**src/rtl/h14tx_decoding_top.sv**
```systemverilog
// h14tx_decoding_top: three-channel HDMI 1.4 receive-side symbol decoder.
// Classifies each symbol triple into a period type and recovers control bits,
// TERC4 nibbles and TMDS video bytes. Two pipeline stages: stage 1 registers
// the symbols with per-channel code flags, stage 2 runs the period FSM and
// registers all outputs, so a symbol presented at cycle N is reported at N+2.
// Optional feature macro: H14TX_DECODING_ERR_CNT_EN adds a saturating err_cnt.
// period encoding: 0 Control, 1 VideoPreamble, 2 DataIslandPreamble,
// 3 VideoGuard, 4 DataIslandGuard, 5 VideoActive, 6 DataIslandActive.
module h14tx_decoding_top #(
  parameter int PreambleLen = 8,
  parameter int MaxPackets  = 18
) (
  input  logic             clk,
  input  logic             rst,
  input  logic [2:0][9:0]  symbol,
  output logic [2:0]       period,
  output logic [2:0][1:0]  ctl,
  output logic [2:0][3:0]  data,
  output logic [2:0][7:0]  video,
  output logic             err
`ifdef H14TX_DECODING_ERR_CNT_EN
  ,
  output logic [15:0]      err_cnt
`endif
);

  localparam logic [2:0] P_CONTROL = 3'd0;
  localparam logic [2:0] P_VID_PRE = 3'd1;
  localparam logic [2:0] P_DI_PRE  = 3'd2;
  localparam logic [2:0] P_VID_GRD = 3'd3;
  localparam logic [2:0] P_DI_GRD  = 3'd4;
  localparam logic [2:0] P_VID_ACT = 3'd5;
  localparam logic [2:0] P_DI_ACT  = 3'd6;

  localparam logic [9:0] VID_GUARD_02 = 10'b1011001100;
  localparam logic [9:0] GUARD_1      = 10'b0100110011;

  localparam logic [4:0] PRE_LEN = 5'(PreambleLen);
  localparam logic [7:0] MAX_PKT = 8'(MaxPackets);

  typedef enum logic [2:0] {
    S_CONTROL,
    S_VID_GUARD,
    S_VID_ACTIVE,
    S_DI_GUARD_LEAD,
    S_DI_ACTIVE,
    S_DI_GUARD_TRAIL
  } state_t;

  // TMDS video decode: undo the optional inversion, then undo the XOR/XNOR chain
  function automatic logic [7:0] tmds_decode(input logic [9:0] q);
    logic [7:0] b;
    logic [7:0] d;
    b = q[9] ? ~q[7:0] : q[7:0];
    d[0] = b[0];
    for (int k = 1; k < 8; k++) begin
      d[k] = q[8] ? (b[k] ^ b[k-1]) : ~(b[k] ^ b[k-1]);
    end
    return d;
  endfunction

  logic [2:0]      is_ctl_d, is_terc_d;
  logic [2:0][1:0] ctl_val_d;
  logic [2:0][3:0] terc_val_d;
  logic            vid_guard_d, di_guard_d;

  logic            v1;
  logic [2:0][9:0] sym1;
  logic [2:0]      is_ctl1, is_terc1;
  logic [2:0][1:0] ctl_val1;
  logic [2:0][3:0] terc_val1;
  logic            vid_guard1, di_guard1;

  state_t          state, state_nx;
  logic [4:0]      run, run_nx, run_incl;
  logic            last_pre, last_pre_nx;
  logic [4:0]      sym_cnt, sym_cnt_nx;
  logic [7:0]      pkt_cnt, pkt_cnt_nx;

  logic [2:0]      period_nx;
  logic [2:0][1:0] ctl_nx;
  logic [2:0][3:0] data_nx;
  logic [2:0][7:0] video_nx;
  logic            err_nx;

  logic            all_ctl, all_terc, vid_pre, di_pre, is_pre, di_guard_full;
  logic            show_ctl, show_data0, show_data_all, show_video;

  // Per-channel code classification of the incoming symbols
  always_comb begin
    for (int ch = 0; ch < 3; ch++) begin
      is_ctl_d[ch]   = 1'b1;
      ctl_val_d[ch]  = 2'b00;
      is_terc_d[ch]  = 1'b1;
      terc_val_d[ch] = 4'h0;
      case (symbol[ch])
        10'b1101010100: ctl_val_d[ch] = 2'b00;
        10'b0010101011: ctl_val_d[ch] = 2'b01;
        10'b0101010100: ctl_val_d[ch] = 2'b10;
        10'b1010101011: ctl_val_d[ch] = 2'b11;
        default:        is_ctl_d[ch]  = 1'b0;
      endcase
      case (symbol[ch])
        10'b1010011100: terc_val_d[ch] = 4'h0;
        10'b1001100011: terc_val_d[ch] = 4'h1;
        10'b1011100100: terc_val_d[ch] = 4'h2;
        10'b1011100010: terc_val_d[ch] = 4'h3;
        10'b0101110001: terc_val_d[ch] = 4'h4;
        10'b0100011110: terc_val_d[ch] = 4'h5;
        10'b0110001110: terc_val_d[ch] = 4'h6;
        10'b0100111100: terc_val_d[ch] = 4'h7;
        10'b1011001100: terc_val_d[ch] = 4'h8;
        10'b0100111001: terc_val_d[ch] = 4'h9;
        10'b0110011100: terc_val_d[ch] = 4'hA;
        10'b1011000110: terc_val_d[ch] = 4'hB;
        10'b1010001110: terc_val_d[ch] = 4'hC;
        10'b1001110001: terc_val_d[ch] = 4'hD;
        10'b0101100011: terc_val_d[ch] = 4'hE;
        10'b1011000011: terc_val_d[ch] = 4'hF;
        default:        is_terc_d[ch]  = 1'b0;
      endcase
    end
    vid_guard_d = (symbol[0] == VID_GUARD_02) && (symbol[1] == GUARD_1) &&
                  (symbol[2] == VID_GUARD_02);
    di_guard_d  = (symbol[1] == GUARD_1) && (symbol[2] == GUARD_1);
  end

  // Stage 1: register symbols and their classification; v1 marks real data after reset
  always_ff @(posedge clk) begin
    if (rst) begin
      v1         <= 1'b0;
      sym1       <= '0;
      is_ctl1    <= '0;
      ctl_val1   <= '0;
      is_terc1   <= '0;
      terc_val1  <= '0;
      vid_guard1 <= 1'b0;
      di_guard1  <= 1'b0;
    end else begin
      v1         <= 1'b1;
      sym1       <= symbol;
      is_ctl1    <= is_ctl_d;
      ctl_val1   <= ctl_val_d;
      is_terc1   <= is_terc_d;
      terc_val1  <= terc_val_d;
      vid_guard1 <= vid_guard_d;
      di_guard1  <= di_guard_d;
    end
  end

  // Stage 2: preamble run tracking, period FSM next state and gated outputs
  always_comb begin
    all_ctl       = &is_ctl1;
    all_terc      = &is_terc1;
    vid_pre       = all_ctl && (ctl_val1[1] == 2'b01) && (ctl_val1[2] == 2'b00);
    di_pre        = all_ctl && (ctl_val1[1] == 2'b01) && (ctl_val1[2] == 2'b01);
    is_pre        = vid_pre || di_pre;
    di_guard_full = di_guard1 && is_terc1[0] && (terc_val1[0][3:2] == 2'b11);

    run_incl = 5'd0;
    if (is_pre) begin
      if ((run != 5'd0) && (last_pre == di_pre)) begin
        run_incl = (run == 5'd31) ? run : run + 5'd1;
      end else begin
        run_incl = 5'd1;
      end
    end

    state_nx      = state;
    run_nx        = run;
    last_pre_nx   = last_pre;
    sym_cnt_nx    = sym_cnt;
    pkt_cnt_nx    = pkt_cnt;
    period_nx     = P_CONTROL;
    err_nx        = 1'b0;
    show_ctl      = 1'b0;
    show_data0    = 1'b0;
    show_data_all = 1'b0;
    show_video    = 1'b0;

    if (v1) begin
      run_nx      = run_incl;
      last_pre_nx = is_pre ? di_pre : last_pre;
      case (state)
        S_CONTROL: begin
          if (vid_guard1 && (run >= PRE_LEN)) begin
            state_nx  = S_VID_GUARD;
            period_nx = P_VID_GRD;
          end else if (di_guard_full && (run >= PRE_LEN)) begin
            state_nx   = S_DI_GUARD_LEAD;
            period_nx  = P_DI_GRD;
            show_data0 = 1'b1;
          end else if (!all_ctl) begin
            err_nx = 1'b1;
          end else begin
            show_ctl = 1'b1;
            if (run_incl >= PRE_LEN) begin
              period_nx = vid_pre ? P_VID_PRE : P_DI_PRE;
            end
          end
        end
        S_VID_GUARD: begin
          if (vid_guard1) begin
            state_nx  = S_VID_ACTIVE;
            period_nx = P_VID_GRD;
          end else begin
            err_nx = 1'b1;
          end
        end
        S_VID_ACTIVE: begin
          if (is_ctl1[0]) begin
            state_nx = S_CONTROL;
            show_ctl = 1'b1;
          end else begin
            period_nx  = P_VID_ACT;
            show_video = 1'b1;
          end
        end
        S_DI_GUARD_LEAD: begin
          if (di_guard_full) begin
            state_nx   = S_DI_ACTIVE;
            period_nx  = P_DI_GRD;
            show_data0 = 1'b1;
            sym_cnt_nx = 5'd0;
            pkt_cnt_nx = 8'd0;
          end else begin
            err_nx = 1'b1;
          end
        end
        S_DI_ACTIVE: begin
          if ((sym_cnt == 5'd0) && (pkt_cnt != 8'd0) && di_guard_full) begin
            state_nx   = S_DI_GUARD_TRAIL;
            period_nx  = P_DI_GRD;
            show_data0 = 1'b1;
          end else if (!all_terc) begin
            err_nx = 1'b1;
          end else if ((sym_cnt == 5'd0) && (pkt_cnt >= MAX_PKT)) begin
            err_nx = 1'b1;
          end else begin
            period_nx     = P_DI_ACT;
            show_data_all = 1'b1;
            sym_cnt_nx    = sym_cnt + 5'd1;
            if (sym_cnt == 5'd0) begin
              pkt_cnt_nx = pkt_cnt + 8'd1;
            end
          end
        end
        S_DI_GUARD_TRAIL: begin
          if (di_guard_full) begin
            state_nx   = S_CONTROL;
            period_nx  = P_DI_GRD;
            show_data0 = 1'b1;
          end else begin
            err_nx = 1'b1;
          end
        end
        default: state_nx = S_CONTROL;
      endcase

      if (err_nx) begin
        state_nx      = S_CONTROL;
        period_nx     = P_CONTROL;
        sym_cnt_nx    = 5'd0;
        pkt_cnt_nx    = 8'd0;
        show_ctl      = 1'b0;
        show_data0    = 1'b0;
        show_data_all = 1'b0;
        show_video    = 1'b0;
      end
    end

    for (int ch = 0; ch < 3; ch++) begin
      ctl_nx[ch]   = show_ctl ? ctl_val1[ch] : 2'b00;
      video_nx[ch] = show_video ? tmds_decode(sym1[ch]) : 8'h00;
      data_nx[ch]  = show_data_all ? terc_val1[ch] : 4'h0;
    end
    if (show_data0) begin
      data_nx[0] = terc_val1[0];
    end
  end

  // Stage 2 registers: FSM state, counters and the registered outputs
  always_ff @(posedge clk) begin
    if (rst) begin
      state    <= S_CONTROL;
      run      <= 5'd0;
      last_pre <= 1'b0;
      sym_cnt  <= 5'd0;
      pkt_cnt  <= 8'd0;
      period   <= P_CONTROL;
      ctl      <= '0;
      data     <= '0;
      video    <= '0;
      err      <= 1'b0;
    end else begin
      state    <= state_nx;
      run      <= run_nx;
      last_pre <= last_pre_nx;
      sym_cnt  <= sym_cnt_nx;
      pkt_cnt  <= pkt_cnt_nx;
      period   <= period_nx;
      ctl      <= ctl_nx;
      data     <= data_nx;
      video    <= video_nx;
      err      <= err_nx;
    end
  end

`ifdef H14TX_DECODING_ERR_CNT_EN
  // Saturating count of error pulses, cleared only by reset
  always_ff @(posedge clk) begin
    if (rst) begin
      err_cnt <= 16'h0000;
    end else if (err_nx && (err_cnt != 16'hFFFF)) begin
      err_cnt <= err_cnt + 16'h0001;
    end
  end
`endif

endmodule
```
**config.mk**
```make
export PLATFORM = ihp-sg13g2
export DESIGN_NAME = h14tx_decoding_top
export DESIGN_NICKNAME = d
export VERILOG_FILES = /design/src/rtl/h14tx_decoding_top.sv
export SDC_FILE = /design/constraint.sdc
export NUM_CORES = 1
export LEC_CHECK = 0
export ABC_AREA = 1
export BUFFER_PORTS_ARGS = -buffer_cell sg13g2_buf_2
export CORE_MARGIN = 20
export CORE_UTILIZATION = 30
export CTS_CLUSTER_SIZE = 5
export DETAILED_ROUTE_END_ITERATION = 7
export PLACE_DENSITY_LB_ADDON = 0.08
export SLEW_MARGIN = 20
export SYNTH_ARGS = -nofsm -noshare
export SYNTH_HDL_FRONTEND = slang
export SYNTH_SLANG_ARGS = --single-unit
export TNS_END_PERCENT = 10
```
**constraint.sdc**
```tcl
create_clock -name clk -period 2.3 [get_ports clk]
set_input_delay 0.46 -clock clk [delete_from_list [all_inputs] [get_ports clk]]
set_output_delay 0.46 -clock clk [all_outputs]
set_load 0.005 [all_outputs]
```
== Word-level counts from Yosys, hierarchy flattened ==
Cells that the tools add are included.
Widths: inputs -> output; s select.

* Add/subtract/negate cells: 3
* Magnitude comparators: 3
* Eq/ne operators: 82
* Mux-type cells: 110
* Bitwise gates (word level): 49
* Reductions and logical operators: 39

{| class="wikitable"
|+ Operators with widths
! operator !! number
|-
| $eq 10x10->1 const B || 33
|-
| $eq 10x9->1 const B || 26
|-
| $pmux 4 s15 || 3
|-
| $mux 8 || 9
|-
| $mux 1 || 59
|-
| $reduce_or 16->1 || 3
|-
| $mux 3 || 15
|-
| $mux 5 || 8
|-
| $eq 10x8->1 const B || 3
|-
| $ne 3x3->1 const B || 9
|-
| $not 1->1 || 25
|-
| $not 8->8 || 3
|-
| $xor 1x1->1 || 21
|-
| $pmux 2 s3 || 3
|-
| $pmux 3 s6 || 1
|-
| $pmux 8 s2 || 1
|-
| $pmux 3 s5 || 1
|-
| $logic_and 1x1->1 || 14
|-
| $reduce_and 7->1 || 2
|-
| $reduce_or 4->1 || 3
|-
| $add 5x1->5 const B || 2
|-
| $ge 5x4->1 const B || 2
|-
| $pmux 5 s2 || 1
|-
| $reduce_or 2->1 || 5
|-
| other kinds (26) || 34
|}

* Register bits after elaboration: 125
* Bits of input ports: 32
* Output and inout bits: 46

== Depth between registers and ports, before layout ==
Gate-level depths: netlist of run 1.

* Depth in word-level cells: 13
* Gate-level depth with buffers: 12
* Mapped depth without buffers: 12

== Worst setup path after synthesis of run 1 ==
Ideal clock, no wire load.

* Kind: in2reg
* Start point: input symbol[8] (netlist name)
* End point: register terc_val1[0] (netlist name)
* Data arrival time: 1241 ps
* Required time: 2177 ps
* Slack: 936 ps
* Cell stages on the path: 11
* Path buffers: 0
* Path through: inv_1 > nand2_2 > nor3_2 > nand3_1 > nor4_2 > nor2_1 > nand2b_1 > nor2b_1 > nand2_1 > nand2_1 > nor2_1

* Longest elaborated chain between the ends: 2
* Elaborated cells on any way between the ends: 16

{| class="wikitable"
|+ RTL lines
! item !! line !! source
|-
| start: declaration || 15 || <nowiki>input logic [2:0][9:0] symbol,</nowiki>
|-
| $eq 10x10->1 or $eq 10x9->1 (tied branches) || 103 || <nowiki>case (symbol[ch])</nowiki>
|-
| $pmux 4 s15 * || 103 ||
|-
| end signal: assignment || 145 || <nowiki>terc_val1 <= terc_val_d;</nowiki>
|-
| end: declaration || 71 || <nowiki>logic [2:0][3:0] terc_val1;</nowiki>
|}

Mark *: on every way between the ends. The rest lies on a longest branch, timed or not.
A chain may end at the register's enable or synchronous reset.

== Worst setup path after layout of run 1 ==
* Start point: register is_terc1[0]
* End point: register ctl[2] (netlist name)

* Longest elaborated chain between the ends: 11
* Elaborated cells on any way between the ends: 19

{| class="wikitable"
|+ RTL lines
! item !! line !! source
|-
| start: declaration || 69 || <nowiki>logic [2:0] is_ctl1, is_terc1;</nowiki>
|-
| start signal: assignment || 144 || <nowiki>is_terc1 <= is_terc_d;</nowiki>
|-
| $logic_and 1x1->1 (2 in series) || 158 || <nowiki>di_guard_full = di_guard1 && is_terc1[0] && (terc_val1[0][3:2] == 2'b11);</nowiki>
|-
| $logic_and 1x1->1 || 189 || <nowiki>end else if (di_guard_full && (run >= PRE_LEN)) begin</nowiki>
|-
| $mux 1 || 189 ||
|-
| $mux 1 || 186 || <nowiki>if (vid_guard1 && (run >= PRE_LEN)) begin</nowiki>
|-
| $pmux 1 s4 || 184 || <nowiki>case (state)</nowiki>
|-
| $mux 1 || 181 || <nowiki>if (v1) begin</nowiki>
|-
| $mux 1 * || 260 || <nowiki>if (err_nx) begin</nowiki>
|-
| $mux 1 * || 181 ||
|-
| $not 1->1 (no source line) * || n/a ||
|-
| $reduce_or 2->1 (no source line) * || n/a ||
|-
| end signal: assignment || 302 || <nowiki>ctl <= ctl_nx;</nowiki>
|-
| end: declaration || 17 || <nowiki>output logic [2:0][1:0] ctl,</nowiki>
|}

Mark *: on every way between the ends. The rest lies on a longest branch, timed or not. The select of a mux whose other input is x is not followed.

==> results.ini, run 1 <==
[worst_setup_path]
regToRegSetupSlack_ns=0.72
startpoint_type=flop
startpoint=is_terc1[0]$_SDFF_PP0_
worstSetupEndpoint=ctl[2]$_SDFF_PP0_
cp.depth=9
crit_slowest_cell=nand3_1
crit_buf_inv=2
endpoint_kind=flop
crit_required_ns=2.52
crit_chain=nand4_1 > inv_2 > nand2b_2 > nand2_2 > inv_2 > a21oi_2 > nand3_1 > a21o_1 > nor2_1
cpPeakStageDelay_ns=0.29
crit_fanout=7
cpMostUsedCell=inv_2
r2r_cells=9
cp_top_family=simple AND/OR/NAND/NOR gates
crit_arrival_ns=1.79
crit_type=reg -> reg
rr_endpoint=ctl[2]$_SDFF_PP0_
r2r-start=is_terc1[0]$_SDFF_PP0_

[drt]
num_vias=5034
remaining_drc_errors=0
routedWlPerCell_um=22.0
first_iter_violations=158
ant_nets=0
drt-total-wl_um=21400
via_per_inst=5.18
firstDrtPassIters=4

[clocking]
cts_resized=0
cts_buffer_depth=3
cts_tree=built
clock-sinks=125
clkTransAtPathRegs_ns=0.02
cts_buffers=49
cts_setup_buffers=0
cts_root_buf=buf_8
h-tree-depth=5
clkLatencyLatePin_ns=0.37
hold_buffers=0

[timing]
fin_crit_sh=0.686
rsz0062_at_grt=false
max_freq_ghz=0.634
setup_viol=0
drv_fanout=1
fin_tns_setup_ns=0
fin_crit_ns=1.58
timing.slew.headroom=0.855
finalWorstSetupSlack_ns=0.722
hold_violations=0
drv_slew=0
skew_ns=0.00405
max_slew.worst_pin.slew_ns=0.364

[power]
leakage_nw=1450
netSwitchingFraction=0.181
power.internal_w=0.00530
combPwrFrac=0.078
max-vdd-ir-drop_uv=6830
powerDensity_mw_per_mm2=451
switching_power_w=0.00118
pwr-share-clk=0.443
pwr-share-seq=0.480

[outcome]
status=finished with violations
violations=max-fanout violations

[global_routing]
grt_pass1_vias=5258
grt-ovfl-total=0
grt.total_usage=0.0532
antenna_found_initial=0
grt_pass1_wl_um=33500
grt_max_degree=17

[layout]
area_delta_synth_final_pct=27.7
final-seq-area_mm2=0.00612
final_area_mm2=0.0144
multi_input_area_mm2=0.00457
fillCellCount=2344
antenna_cells=0
final_nets=1002
drive_above_1_share=0.170

[place]
placed_cell_area_mm2=0.0128
gp_congestion=0.512
dp_slack_ns=0.550
io_buffers=77
dp_hpwl_um=16900

[synth]
synth_most_common_cell=nor2_1
yosys.area.top_type=dfrbpq_1
synthFlopType=dfrbpq_1
synth_area_mm2=0.0113
synthTopCellsByArea=dfrbpq_1 54%, nor2_1 8.5%, nand2_1 5.8%
synthTopCellsByCount=132 x nor2_1, 125 x dfrbpq_1, 90 x nand2_1
ys_seq_area_frac=0.544
yosysUniqueCellTypes=32
ys_ff_latch=125
yosys_warnings=1
yosysTopAreaCellShare=0.544
synthCells=718
syn_area_per_cell_um2=15.7

[floorplan]
die_w_um=234
ios=78
placementRows=50
design.core.area_mm2=0.0366
die_area_mm2=0.0546
die_y_um=234
nWellTaps=0
start_util=0.308

[min_path]
min_path_type=in -> reg

[run]
drv_cap=0

[worst reg2reg max path: cells and delay by family, from the launching register on]
family                 cells  stage delay (ns)
flip-flops                 1             0.19
buffers and inverters      2             0.12
AO/OA/AOI/OAI              2             0.40
AND/OR/NAND/NOR            5             0.72
[worst min-delay path by stage]
stage                            startpoint                      to  depth (start not counted)
finish                           symbol[18]  ctl_val1[2]$_SDFF_PP0_                          2
global route                      symbol[8]  ctl_val1[0]$_SDFF_PP0_                          2
CTS                               symbol[8]  ctl_val1[0]$_SDFF_PP0_                          2
detailed placement   ctl_val1[0]$_SDFF_PP0_       ctl[0]$_SDFF_PP0_                          1
global placement     ctl_val1[0]$_SDFF_PP0_       ctl[0]$_SDFF_PP0_                          1
floorplan           terc_val1[0]$_SDFF_PP0_      data[0]$_SDFF_PP0_                          2
[routing by layer]
| layer | part of all wire | up-vias | track usage | routed length (um) |
|---|---|---|---|---|
| Metal1 | - | 2805 | - | - |
| Metal2 | 0.53 | 2144 | 0.126 | 11200 |
| Metal5 | 0.00061 | - | 0 | 13 |
| Metal4 | 0.015 | 2 | 0 | 315 |
| Metal3 | 0.46 | 83 | 0.0907 | 9780 |
[cell families (layout without fill, tap and decap cells)]
group / Yosys count / count (layout) / synth area share
AO/OA/AOI/OAI: 52 / 52 / 0.0448
AND/OR/NAND/NOR: 409 / 409 / 0.312
XOR/XNOR: 38 / 38 / 0.0490
other: 1 / 125 / 0.000645
flip-flops: 125 / 125 / 0.544
buffers and inverters: 93 / 222 / 0.0489
[placed cells by master, fill, tap and decap left out, drive strengths merged]
| cell type | Yosys | layout |
|---|---|---|
| nand3 | 37 | 37 |
| nor3 | 44 | 44 |
| buf | 12 | 138 |
| and3 | 4 | 4 |
| or2 | 1 | 1 |
| nor4 | 19 | 19 |
| o21ai | 20 | 20 |
| nand2 | 99 | 99 |
| a21o | 3 | 3 |
| and2 | 2 | 2 |
| nor2 | 138 | 138 |
| inv | 81 | 84 |
| nand4 | 16 | 16 |
| tiehi | 1 | 125 |
| nor2b | 27 | 27 |
| dfrbpq | 125 | 125 |
| nand3b | 3 | 3 |
| and4 | 1 | 1 |
| xnor2 | 37 | 37 |
| a21oi | 28 | 28 |
| xor2 | 1 | 1 |
| nand2b | 18 | 18 |
| a221oi | 1 | 1 |
[cell type report]
class	count	area share
Clock inverter	3	0.00114
Sequential cell	125	0.426
Multi-Input combinational cell	499	0.318
Clock buffer	49	0.105
Inverter	81	0.0319
Timing Repair Buffer	89	0.0549
Tie cell	125	0.0631
[power groups by stage]
stage	clock network (W)	registers, W	logic, W
floorplan	0	0.00312	0.000368
global placement	0	0.00313	0.000512
detailed placement	0	0.00313	0.000504
CTS	0.00293	0.00311	0.000507
global route	0.00304	0.00311	0.000572
finish	0.00287	0.00311	0.000503
[through the flow]
| step | util | power, W | std cells | hold WS (ns) |
|---|---|---|---|---|
| floorplan | - | 0.00349 | 842 | 0.245 |
| global placement | 0.351 | 0.00365 | 919 | 0.249 |
| detailed placement | 0.351 | 0.00364 | 919 | 0.249 |
| CTS | 0.393 | 0.00655 | 971 | 0.226 |
| global route | 0.393 | 0.00672 | 971 | 0.235 |
| finish | 0.393 | 0.00648 | 971 | 0.251 |
[sequential cells by signal, summed over array words and instances, names as in the netlist, 5 cells and up]
signal,flops
data,12
ctl,6
video,24
pkt_cnt,8
ctl_val1,6
terc_val1,12
sym1,30
run,5
sym_cnt,5
Note: power is estimated with default switching activity, not from simulation.
==> inputs of run 2 (changes only) <==
==> constraint.sdc (replaced) <==
create_clock -name clk -period 1.6 [get_ports clk]
set_input_delay 0.32 -clock clk [delete_from_list [all_inputs] [get_ports clk]]
set_output_delay 0.32 -clock clk [all_outputs]
set_load 0.005 [all_outputs]
==> results.ini, run 2 (same netlist as run 1, synthesis figures left out) <==
[worst_setup_path]
crit_required_ns=1.85  ; -0.67 ns
crit_arrival_ns=1.65  ; -0.14 ns
startpoint_type=flop
r2r-start=state[2]$_SDFFE_PP0P_
endpoint_kind=flop
startpoint=state[2]$_SDFFE_PP0P_
crit_fanout=7  ; unchanged
crit_type=reg -> reg

[layout]
top_register=sym1
antenna_cells=0  ; unchanged
final_common_cell=nor2_1
final_cell_mix=132 x nor2_1, 125 x dfrbpq_1, 125 x tiehi, 90 x nand2_1, 80 x buf_2
drive_above_1_share=0.167  ; -0.00326
reg_top3=sym1 (30), video (24)
largest_reg_flops=30  ; unchanged
final_area_mm2=0.0146  ; +1.6%
area_delta_synth_final_pct=29.8
fillCellCount=2357  ; +0.55%
final_nets=1033  ; +3.1%
instances_no_fill=1002  ; +3.2%

[place]
io_buffers=77  ; unchanged
dp_cells=950  ; +3.4%
dp_hpwl_um=17300  ; +2.5%
gp_congestion=0.514  ; +0.31%
placed_cell_area_mm2=0.0131  ; +1.8%

[drt]
first_iter_violations=195  ; +23%
drt-total-wl_um=22100  ; +3.5%
num_vias=5085  ; +1.0%
remaining_drc_errors=0  ; unchanged
firstDrtPassIters=4  ; unchanged
metal3_length_um=10300  ; +4.9%
wl_metal2_um=11500  ; +1.9%
ant_nets=0  ; unchanged
via_per_inst=5.07  ; -2.1%
wl_metal4_um=375  ; +19%
routedWlPerCell_um=22.1  ; +0.31%

[global_routing]
grt_pass1_vias=5356  ; +1.9%
grt_max_degree=17  ; unchanged
antenna_found_initial=0  ; unchanged
grt_pass1_wl_um=34400  ; +2.8%
grt.total_usage=0.0552  ; +0.00203
grt-ovfl-total=0  ; unchanged

[min_path]
min_path_type=in -> reg
hold_start=symbol[8]

[floorplan]
placementRows=50  ; unchanged
nWellTaps=0  ; unchanged
design.core.area_mm2=0.0366  ; unchanged
start_util=0.308  ; unchanged
ios=78  ; unchanged
die_area_mm2=0.0546  ; unchanged
die_w_um=234  ; unchanged
die_y_um=234  ; unchanged

[timing]
fin_tns_setup_ns=0  ; unchanged
rsz0062_at_grt=false
drv_fanout=1  ; unchanged
setup_viol=0  ; unchanged
hold_ws_ns=0.118  ; -0.133 ns
fin_crit_sh=0.874  ; +0.188
hold_violations=0  ; unchanged
fin_crit_ns=1.40  ; -0.179 ns
max_freq_ghz=0.715  ; +13%
max_slew.worst_pin.slew_ns=0.360  ; -0.00414 ns
skew_ns=0.00764  ; +0.00359 ns
timing.slew.headroom=0.856  ; +0.00165
drv_slew=0  ; unchanged

[power]
total_power_w=0.00939  ; +45%
netSwitchingFraction=0.186  ; +0.00419
power.internal_w=0.00765  ; +44%
max-vdd-ir-drop_uv=9150  ; +34%
leakage_nw=1440  ; -1.1%
pwr-share-clk=0.443  ; about the same
powerDensity_mw_per_mm2=643  ; +43%
combPwrFrac=0.081  ; +0.003
switching_power_w=0.00174  ; +48%
pwr-share-seq=0.476  ; -0.004

[clocking]
clock-sinks=125  ; unchanged
cts_resized=0  ; unchanged
cts_setup_buffers=0  ; unchanged
clkTransAtPathRegs_ns=0.03  ; about the same
cts_buffers=49  ; unchanged
cts_root_buf=buf_8
cts_buffer_depth=3  ; unchanged
h-tree-depth=5  ; unchanged
clkLatencyLatePin_ns=0.37  ; about the same
hold_buffers=0  ; unchanged
cts_tree=built

[run]
drv_cap=0  ; unchanged

[outcome]
violations=max-fanout violations
status=finished with violations

[run 2: changes by cell type in the layout (fill, tap and decap cells not counted)]
| cell | before | now |
|---|---|---|
| buf_4 | 0 | 1 |
| buf_1 | 10 | 39 |
| buf_2 | 79 | 80 |
[run 2: worst max-delay path, stage by stage, from the launching register on]
cell,delay (ns)
dfrbpq_1,0.23
inv_4,0.05
nand3_1,0.10
o21ai_1,0.10
nand2_1,0.08
o21ai_1,0.06
a21oi_2,0.11
a21oi_2,0.13
buf_1,0.18
nand3_1,0.12
nand2_1,0.06
nor2_1,0.04
[run 2: worst paths after layout]
check                                               end  slack, ns  cells past startpoint
worst max-delay path            pkt_cnt[3]$_SDFFE_PP0P_       0.20                     11
worst min-delay path             ctl_val1[0]$_SDFF_PP0_       0.12                      2
worst max register to register  pkt_cnt[3]$_SDFFE_PP0P_       0.20                     11
worst min register to register        ctl[0]$_SDFF_PP0_       0.26                      1
[run 2: power by group through the flow]
stage	logic [W]	clock network, W	registers, W
global route	0.000866	0.00443	0.00448
detailed placement	0.000764	0	0.00450
global placement	0.000776	0	0.00451
floorplan	0.000528	0	0.00449
finish	0.000762	0.00416	0.00447
CTS	0.000769	0.00425	0.00447
[run 2: cell type report]
class	instances	area (um^2)	area share
timing repair buffer	120	1020	0.0701
clock inverter	3	16.3	0.00112
multi-input combinational	499	4570	0.313
inverter	81	459	0.0314
clock buffer	49	1500	0.103
sequential	125	6120	0.419
tie	125	907	0.0621
[run 2: metrics by stage]
step | util | setup WS, ns
after global routing | 0.399 | 0.00470
after detailed placement | 0.358 | 0.0415
after global placement | 0.358 | -0.0494
final | 0.399 | 0.201
after floorplan | - | 0.376
after CTS | 0.399 | 0.195
[run 2: metal layers]
metal | GRT usage | vias up | share of wire
Metal3 | 0.0933 | 66 | 0.46
Metal5 | 0 | - | 0.00018
Metal1 | - | 2867 | -
Metal4 | 0.00136 | 2 | 0.017
Metal2 | 0.130 | 2150 | 0.52
==> inputs of run 3 (changes only) <==
--- a/config.mk
+++ b/config.mk
@@ -7,7 +7,6 @@
 export LEC_CHECK = 0
 export ABC_AREA = 1
 export BUFFER_PORTS_ARGS = -buffer_cell sg13g2_buf_2
-export CORE_MARGIN = 20
 export CORE_UTILIZATION = 30
 export CTS_CLUSTER_SIZE = 5
 export DETAILED_ROUTE_END_ITERATION = 7
==> results.ini, run 3 (same netlist as run 1, synthesis figures left out) <==
[outcome]
status=finished with violations
violations=max-fanout violations

[layout]
final_common_cell=nor2_1
area_delta_synth_final_pct=29.2
drive_above_1_share=0.167  ; +0.000504
antenna_cells=0  ; unchanged
multi_input_area_mm2=0.00457  ; unchanged
instances_no_fill=993  ; -0.90%
final-seq-area_mm2=0.00612  ; unchanged
reg_top3=sym1 (30), video (24)
largest_reg_flops=30  ; unchanged
final_util=0.399  ; -0.000847
top_register=sym1
final_nets=1024  ; -0.87%
final_cell_mix=132 x nor2_1, 125 x dfrbpq_1, 125 x tiehi, 90 x nand2_1, 79 x buf_2
fillCellCount=2332  ; -1.1%

[drt]
ant_nets=0  ; unchanged
wl_metal4_um=327  ; -13%
num_vias=5070  ; -0.29%
firstDrtPassIters=4  ; unchanged
first_iter_violations=151  ; -23%
via_per_inst=5.11  ; +0.61%
wl_metal2_um=11100  ; -3.5%
remaining_drc_errors=0  ; unchanged
drt-total-wl_um=21600  ; -2.5%
routedWlPerCell_um=21.7  ; -1.6%
top_layer_used=Metal4
metal3_length_um=10200  ; -0.90%

[power]
max-vdd-ir-drop_uv=9330  ; +1.9%
combPwrFrac=0.079  ; -0.002
powerDensity_mw_per_mm2=643  ; about the same
pwr-share-seq=0.479  ; +0.003
netSwitchingFraction=0.182  ; -0.00380
pwr-share-clk=0.442  ; about the same
power.internal_w=0.00764  ; about the same
leakage_nw=1440  ; about the same
switching_power_w=0.00170  ; -2.6%

[global_routing]
grt-ovfl-total=0  ; unchanged
grt_pass1_wl_um=34000  ; -1.3%
grt_pass1_vias=5335  ; -0.39%
grt.total_usage=0.0570  ; +0.00177
grt_max_degree=17  ; unchanged
antenna_found_initial=0  ; unchanged

[run]
drv_cap=0  ; unchanged

[timing]
drv_slew=0  ; unchanged
fin_crit_sh=0.879  ; +0.00404
fin_crit_ns=1.41  ; +0.00646 ns
hold_ws_ns=0.120  ; +0.00137 ns
max_freq_ghz=0.711  ; -0.46%
hold_violations=0  ; unchanged
max_slew.worst_pin.slew_ns=0.392  ; +0.0322 ns
rsz0062_at_grt=false
timing.slew.headroom=0.844  ; -0.0128
setup_viol=0  ; unchanged
skew_ns=0.0114  ; +0.00377 ns
drv_fanout=1  ; unchanged
finalWorstSetupSlack_ns=0.194  ; -0.00646 ns

[clocking]
clkLatencyLatePin_ns=0.37  ; about the same
clock-sinks=125  ; unchanged
hold_buffers=0  ; unchanged
cts_tree=built
cts_setup_buffers=0  ; unchanged
cts_buffers=49  ; unchanged
clkTransAtPathRegs_ns=0.02  ; about the same
h-tree-depth=5  ; unchanged
cts_root_buf=buf_8
cts_buffer_depth=3  ; unchanged
cts_resized=0  ; unchanged

[floorplan]
die_y_um=229  ; -2.1%
nWellTaps=0  ; unchanged
start_util=0.309  ; +0.000766
ios=78  ; unchanged
design.core.area_mm2=0.0365  ; -0.25%
placementRows=50  ; unchanged
die_w_um=229  ; -2.1%
die_area_mm2=0.0523  ; -4.2%

[worst_setup_path]
crit_arrival_ns=1.65  ; about the same
crit_required_ns=1.84  ; about the same
regToRegSetupSlack_ns=0.19  ; about the same
crit_fanout=7  ; unchanged
startpoint_type=flop
endpoint_kind=flop
crit_type=reg -> reg

[place]
dp_hpwl_um=17000  ; -1.9%
dp_slack_ns=-0.00379  ; -0.0453 ns
gp_congestion=0.496  ; -3.5%
io_buffers=77  ; unchanged
dp_cells=941  ; -0.95%

[min_path]
min_path_type=in -> reg

-- run 3: cell types whose count changed in the layout (fill, tap and decap cells not counted), sizes merged --
cell  change
buf       -9
-- run 3: critical path: stages, from the launching register on --
cell and delay (ns):
dfrbpq_1 0.19, nand4_1 0.20, inv_2 0.09, nand2b_2 0.06, nand2_2 0.04, inv_2 0.03
a21oi_2 0.13, nand3_1 0.16, a21o_1 0.20, buf_1 0.11, nor2b_1 0.05
-- run 3: through the flow --
stage                     setup TNS [ns]  total power, W  area [um^2]
after floorplan                        0         0.00502        12200
after global placement           -0.0935         0.00526        13000
after detailed placement        -0.00379         0.00525        13000
after CTS                              0         0.00946        14500
after global routing                   0         0.00974        14500
final                                  0         0.00934        14500
-- run 3: cell type report --
type / instances / area share
clock buffers: 49 / 0.103
flip-flops and latches: 125 / 0.421
multi-input cells: 499 / 0.314
clock inverters: 3 / 0.00112
repair buffers: 111 / 0.0658
inverters: 81 / 0.0316
tie cells: 125 / 0.0624
-- run 3: path summary, 6_finish.rpt --
check                           from                     end  cells past startpoint
min reg2reg   ctl_val1[1]$_SDFF_PP0_       ctl[1]$_SDFF_PP0_                      1
max          terc_val1[3]$_SDFF_PP0_       ctl[3]$_SDFF_PP0_                     10
max reg2reg  terc_val1[3]$_SDFF_PP0_       ctl[3]$_SDFF_PP0_                     10
min                        symbol[8]  ctl_val1[0]$_SDFF_PP0_                      2
-- run 3: per-layer routing --
metal   up-vias  global-route usage
Metal5        -                   0
Metal4        0                   0
Metal3       57              0.0980
Metal2     2163               0.133
Metal1     2850                   -
-- run 3: power groups by stage --
stage / clock (W) / sequential (W) / combinational (W)
after floorplan: 0 / 0.00449 / 0.000528
after detailed placement: 0 / 0.00450 / 0.000742
after global routing: 0.00442 / 0.00448 / 0.000846
after global placement: 0 / 0.00451 / 0.000755
final: 0.00413 / 0.00447 / 0.000737
after CTS: 0.00424 / 0.00447 / 0.000746
